<file path="config.mk">
export PLATFORM = ihp-sg13g2
export DESIGN_NAME = id_decode_stage
export DESIGN_NICKNAME = d
export VERILOG_FILES = /design/src/rtl/id_decode_stage.sv
export SDC_FILE = /design/constraint.sdc
export NUM_CORES = 2
export LEC_CHECK = 0
export ABC_AREA = 1
export BUFFER_PORTS_ARGS = -buffer_cell sg13g2_buf_2
export CORE_UTILIZATION = 63
export DETAILED_ROUTE_END_ITERATION = 8
export MAX_ROUTING_LAYER = Metal4
export PLACE_DENSITY = 0.83
export SLEW_MARGIN = 15
export SYNTH_ARGS = -nofsm -noshare
export SYNTH_HDL_FRONTEND = slang
export SYNTH_SLANG_ARGS = --single-unit
</file>
<file path="constraint.sdc">
create_clock -name Clk -period 23.6 [get_ports Clk]
set_clock_uncertainty 0.05 [all_clocks]
set_input_delay 2.36 -clock Clk [delete_from_list [all_inputs] [get_ports Clk]]
set_output_delay 2.36 -clock Clk [all_outputs]
set_load 0.1 [all_outputs]
</file>
<file path="src/rtl/id_decode_stage.sv">
// MIPS32 ID stage: register file with WB write-through bypass, control decode, sign extend, load-use stall.
// Zero-cycle combinational outputs; Stall holds IF and forces a control bubble into ID/EX.
module id_decode_stage (
    input  logic        Clk,
    input  logic        Reset,
    input  logic [31:0] Instruction_ID,
    input  logic [31:0] PC_Plus_4_ID,
    input  logic        RegWrite_WB,
    input  logic [4:0]  Write_Register_WB,
    input  logic [31:0] Write_Data_WB,
    input  logic        MemRead_EX,
    input  logic [4:0]  Rt_EX,
    output logic        RegWrite_ID,
    output logic        MemtoReg_ID,
    output logic        Branch_ID,
    output logic        MemRead_ID,
    output logic        MemWrite_ID,
    output logic        RegDst_ID,
    output logic        ALUSrc_ID,
    output logic [1:0]  ALUOp_ID,
    output logic [31:0] Read_Data_1_ID,
    output logic [31:0] Read_Data_2_ID,
    output logic [31:0] Sign_Extend_Instruction_ID,
    output logic        Stall,
    output logic        Illegal_Opcode_ID
);

    localparam logic [5:0] OP_RTYPE = 6'b000000;
    localparam logic [5:0] OP_LW    = 6'b100011;
    localparam logic [5:0] OP_SW    = 6'b101011;
    localparam logic [5:0] OP_BEQ   = 6'b000100;
    localparam logic [5:0] OP_ADDI  = 6'b001000;

    logic [31:0] rf [0:31];
    logic [5:0]  opcode;
    logic [4:0]  rs;
    logic [4:0]  rt;
    logic        wb_wr;
    logic        rt_is_src;
    logic        hazard;
    logic [8:0]  ctl;
    logic        illegal;

    assign opcode = Instruction_ID[31:26];
    assign rs     = Instruction_ID[25:21];
    assign rt     = Instruction_ID[20:16];
    assign wb_wr  = RegWrite_WB && (Write_Register_WB != 5'd0);

    always_ff @(posedge Clk or posedge Reset) begin
        if (Reset) begin
            for (int i = 0; i < 32; i++) rf[i] <= 32'd0;
        end else if (wb_wr) begin
            rf[Write_Register_WB] <= Write_Data_WB;
        end
    end

    // Entry 0 is never written, but reads of $0 are forced to zero explicitly anyway.
    always_comb begin
        Read_Data_1_ID = 32'd0;
        Read_Data_2_ID = 32'd0;
        if (!Reset) begin
            if (rs != 5'd0)
                Read_Data_1_ID = (wb_wr && Write_Register_WB == rs) ? Write_Data_WB : rf[rs];
            if (rt != 5'd0)
                Read_Data_2_ID = (wb_wr && Write_Register_WB == rt) ? Write_Data_WB : rf[rt];
        end
    end

    assign Sign_Extend_Instruction_ID = {{16{Instruction_ID[15]}}, Instruction_ID[15:0]};

    assign rt_is_src = (opcode == OP_RTYPE) || (opcode == OP_SW) || (opcode == OP_BEQ);
    assign hazard    = MemRead_EX && (Rt_EX != 5'd0) &&
                       ((Rt_EX == rs) || ((Rt_EX == rt) && rt_is_src));
    assign Stall     = hazard && !Reset;

    // ctl = {RegDst, ALUSrc, MemtoReg, RegWrite, MemRead, MemWrite, Branch, ALUOp[1:0]}
    always_comb begin
        ctl     = 9'd0;
        illegal = 1'b0;
        case (opcode)
            OP_RTYPE: ctl = 9'b1_0_0_1_0_0_0_10;
            OP_LW:    ctl = 9'b0_1_1_1_1_0_0_00;
            OP_SW:    ctl = 9'b0_1_0_0_0_1_0_00;
            OP_BEQ:   ctl = 9'b0_0_0_0_0_0_1_01;
            OP_ADDI:  ctl = 9'b0_1_0_1_0_0_0_00;
            default:  illegal = 1'b1;
        endcase
        if (Reset || hazard) begin
            ctl     = 9'd0;
            illegal = 1'b0;
        end
    end

    assign RegDst_ID         = ctl[8];
    assign ALUSrc_ID         = ctl[7];
    assign MemtoReg_ID       = ctl[6];
    assign RegWrite_ID       = ctl[5];
    assign MemRead_ID        = ctl[4];
    assign MemWrite_ID       = ctl[3];
    assign Branch_ID         = ctl[2];
    assign ALUOp_ID          = ctl[1:0];
    assign Illegal_Opcode_ID = illegal;

endmodule

</file>
# After elaboration in Yosys (flattened, before gate mapping)

Cells that the tools add are included.
Widths: inputs -> output; s select.

Order comparisons: 4
Equal/unequal tests: 8
Muxes and demuxes: 19
Bitwise operators: 3
Reduce and logical (&&, ||, !) cells: 19

Operators by type and width:

| cell               | count |
|---|---|
| $bwmux 1024        | 1 |
| $mux 32            | 11 |
| $bmux 32 s5        | 2 |
| $demux 32 s5       | 1 |
| $pmux 9 s5         | 1 |
| $eq 5x5->1         | 4 |
| $reduce_bool 5->1  | 4 |
| $ge 6x6->1 const B | 3 |
| $not 5->6          | 3 |
| $eq 6x6->1 const B | 2 |
| $mux 9             | 1 |
| $logic_and 1x1->1  | 8 |
| $eq 6x3->1 const B | 1 |
| $eq 6x4->1 const B | 1 |
| $logic_not 6->1    | 1 |
| $lt 6x1->1 const B | 1 |
| $reduce_or 5->1    | 1 |
| $logic_or 1x1->1   | 4 |
| $mux 1             | 2 |
| $logic_not 1->1    | 1 |

Register bits: 1024
Input port bits: 110

# Depth between registers and ports, before layout

Depth in word-level cells: 8
Mapped depth: 14

# Worst setup path after synthesis

No wires, ideal clock.

Kind: in2out
Start point: input Reset
End point: output Read_Data_2_ID[12]
Data arrival time: 18.989 ns
Data required time: 21.190 ns
Slack: 2.201 ns
Cell stages on the path: 6
Buffers on the path: 1
Path through: inv_1 -> nand2_1 -> inv_2 -> buf_4 -> o21ai_1 -> a21oi_1

Cells in the longest elaborated chain, start to end: 1

Ends and longest elaborated chain:

| what            | line | source |
|---|---|---|
| start, declared | 5    | `input logic Reset,` |
| $mux 32         | 61   | `if (!Reset) begin` |
| end, declared   | 22   | `output logic [31:0] Read_Data_2_ID,` |

No other way between the ends.

# Worst setup path after layout

Start point: input Instruction_ID[18]
End point: output Read_Data_2_ID[9]

Cells in the longest elaborated chain, start to end: 7
Elaborated cells between the ends (all ways): 10
Classes of those cells: 1 x eq/ne; 6 x mux; 1 x bitwise; 2 x reduce/logical

Ends and longest elaborated chain:

| what                                        | line | source |
|---|---|---|
| start, declared                             | 6    | `input logic [31:0] Instruction_ID,` |
| $not 5->6 (implied by the code)             | 65   | `Read_Data_2_ID = (wb_wr && Write_Register_WB == rt) ? Write_Data_WB : rf[rt];` |
| $bmux 32 s5                                 | 65   |  |
| $mux 32 (implied by the code) (2 in series) | 65   |  |
| $mux 32                                     | 65   |  |
| $mux 32 (*)                                 | 64   | `if (rt != 5'd0)` |
| $mux 32 (*)                                 | 61   |  |

Every way passes the cells marked *; elsewhere a longest branch is shown, timed or not. The select of a mux whose other input is x is not followed.

==> results.toml <==
[yosys]
ys_seq_elements = 992
ys_warn_count = 1
avgSynthCellArea_um2 = 13.8
syn-instance-count = 8141
syn_area_mm2 = 0.112
synth.distinct_cells = 32
seq_area_frac_synth_pct = 43.2
syn_nets = 8251

[pwr]
p_leak_nw = 4440
p_per_area_mw_per_mm2 = 43.4
p_int_mw = 4.00
combPwrFrac_pct = 12.8
pwr-share-clk_pct = 32.0
pwr-share-seq_pct = 55.2
p_switching_mw = 1.12
peakVddDrop_mv = 1.72
p_sw_share_pct = 21.9

[sta]
holdWs_ns = 0.237
finalSetupTns_ns = 0
finalHoldViolations = 0
max_slew_margin_pct = 66.6
rsz0062_at_grt = "false"
final-setup-viol-count = 0
fmax_ghz = 0.125
drv_fanout = 2
period_needed_ns = 8.03
slew_viol_final = 0
tightest_slew_ns = 0.838
fin_crit_sh_pct = 34.0

[placement]
dp_hpwl_mm = 230
io_buffers = 136
placed_area_mm2 = 0.110
place_congestion = 0.669

[status]
violations = "max-fanout violations"
status = "finished with violations"

[floorplan]
start_util_pct = 63.5
fp.dieH_um = 458
die-area_mm2 = 0.209
core_mm2 = 0.177
fp-row-count = 111
taps = 0
io_pins = 217
dieWidth_um = 458

[route]
routed_wl_mm = 308
viasPerCell = 7.35
drt_pass1_iterations = 5
drtIter0Drc = 7880
wl_metal4_mm = 46.3
routedWlPerCell_um = 34.9
drtAntennaViolNets = 0
metal3_length_mm = 135
wl_metal2_mm = 127
vias = 64941
route.detailed.drc = 0

[layout]
final_common_cell = "nand2_1"
final_layout_size_suffix_gt1_share_pct = 3.96
final_cell_mix = "2048 x nand2_1, 1659 x o21ai_1, 1192 x buf_1"
largest_register_ffs = 992
num-nets-final = 8939
area_growth_pct = 5.13
regMostFlops = "rf"
final_area_mm2 = 0.118
top_regs = "rf (992)"

[clock_network]
holdBufCountCts = 0
cts_tree = "built"
cts.sinks = 992
cts_buffers = 173
clkLatencyLatePin_ns = 0.42
htreeDepth = 5
path_clk_slew_ns = 0.02
post_cts_resized = 0
clockRootBuffer = "buf_16"
cts_buffer_depth = 4
cts_setup_buffers = 0

[global_route]
grt_max_degree = 18
grt_pass1_wl_mm = 451
grt_usage_pct = 25.3
overflow = 0
grt_antenna_before_repair = 1
first_global_vias = 57970

[worst_setup_path]
crit_chain = "buf_2, buf_1, buf_1, buf_1, buf_1, buf_1, buf_1, buf_1, buf_1, buf_1, nand2_1, o21ai_1, a21oi_1, nand2b_1, nand3_1, nand2_1, nand2_1, a21oi_1, buf_2"
worstPathArrival_ns = 5.62
end_kind = "primary output"
crit_top_cell = "buf_1"
path_max_fanout = 8
worstSetupStartpointType = "input pin"
cpPeakStageDelay_ns = 0.31
crit_slowest_cell = "buf_1"
required_ns = 21.19
critical_path_class = "input pin to primary output"

[run]
maxCapViolCount = 0

[worst_hold_path]
hp-class = "flip-flop to flip-flop"
-- metrics by stage --
| stage | setup WS [ns] | power, mW | cells | util (%) |
|---|---|---|---|---|
| floorplan | 2.20 | 3.46 | 8141 | - |
| global placement | 15.73 | 3.43 | 8654 | 62.2 |
| detailed placement | 15.69 | 3.46 | 8654 | 62.2 |
| global route | 15.40 | 5.25 | 8834 | 66.8 |
| CTS | 15.68 | 5.08 | 8831 | 66.8 |
| finish | 15.57 | 5.13 | 8834 | 66.8 |
-- layout make-up --
cell class	count	area (um2)
Inverter	515	2890
Timing Repair Buffer	1328	9880
Sequential cell	992	48600
Clock buffer	177	8030
Antenna cell	3	16.3
Multi-Input combinational cell	5819	48800
Fill cell	8464	58800
-- cell usage after synthesis --
cell / count / area share (%)
nand2_1: 2048 / 13
o21ai_1: 1659 / 13
dfrbpq_1: 992 / 43
a21oi_1: 682 / 5.5
nand3_1: 628 / 5.1
inv_1: 499 / 2.4
buf_4: 385 / 5.0
nor2_1: 321 / 2.1
nand2b_1: 306 / 2.5
buf_8: 183 / 3.8
buf_1: 172 / 1.1
buf_2: 66 / 0.53
nor3_1: 48 / 0.39
a22oi_1: 34 / 0.33
nor2b_1: 27 / 0.22
and3_1: 10 / 0.11
nor3_2: 10 / 0.15
xnor2_1: 10 / 0.13
buf_16: 9 / 0.36
xor2_1: 8 / 0.10
inv_2: 7 / 0.045
inv_4: 6 / 0.058
nor2_2: 6 / 0.058
nand2_2: 5 / 0.048
nand3b_1: 5 / 0.056
inv_8: 3 / 0.048
nand4_1: 3 / 0.029
or2_1: 3 / 0.024
and2_1: 2 / 0.016
nor4_1: 2 / 0.019
a21o_1: 1 / 0.011
mux2_1: 1 / 0.016
-- power by group through the flow --
| stage | clock, mW | sequential, mW | combinational, mW |
|---|---|---|---|
| after floorplan | 0 | 2.95 | 0.517 |
| after global placement | 0 | 2.83 | 0.600 |
| after detailed placement | 0 | 2.84 | 0.628 |
| after CTS | 1.62 | 2.82 | 0.636 |
| after global routing | 1.68 | 2.85 | 0.719 |
| final | 1.64 | 2.83 | 0.657 |
-- kinds of logic after synthesis --
kind of cell              count (synthesis)  share of synthesized area [%]
DFF                                     992                           43.2
xor gates and xnor gates                 18                          0.232
muxes                                     1                         0.0161
and+or+nand+nor                        3424                           23.9
buffers and inverters                  1330                           13.4
AOI/OAI and AO/OA                      2376                           19.2
-- worst max-delay path, delay by kind of cell --
family	cells	cell delay (ns)
compound gates	3	0.26
buf+inv	11	2.55
simple gates	5	0.44
-- routing by layer --
layer / GRT usage, % / part of all wire, % / up-vias
Metal1: - / - / 28817
Metal2: 43.4 / 41 / 30241
Metal3: 28.7 / 44 / 5883
Metal4: 3.08 / 15 / 0
Metal5: - / 0 / -
-- path summary, 6_finish.rpt --
kind                            slack (ns)                end  cells after the start          startpoint
worst min-delay path                  0.24            rf[534]                      2             rf[534]
worst max-delay path                 15.57  Read_Data_2_ID[9]                     19  Instruction_ID[18]
worst min register to register        0.24            rf[534]                      2             rf[534]
max in group asynchronous            18.22            rf[526]                     14               Reset
min in group asynchronous             2.47            rf[354]                      3               Reset
worst max register to register       22.99            rf[389]                      2             rf[389]
No activity file was read; power rests on OpenSTA's default activity.
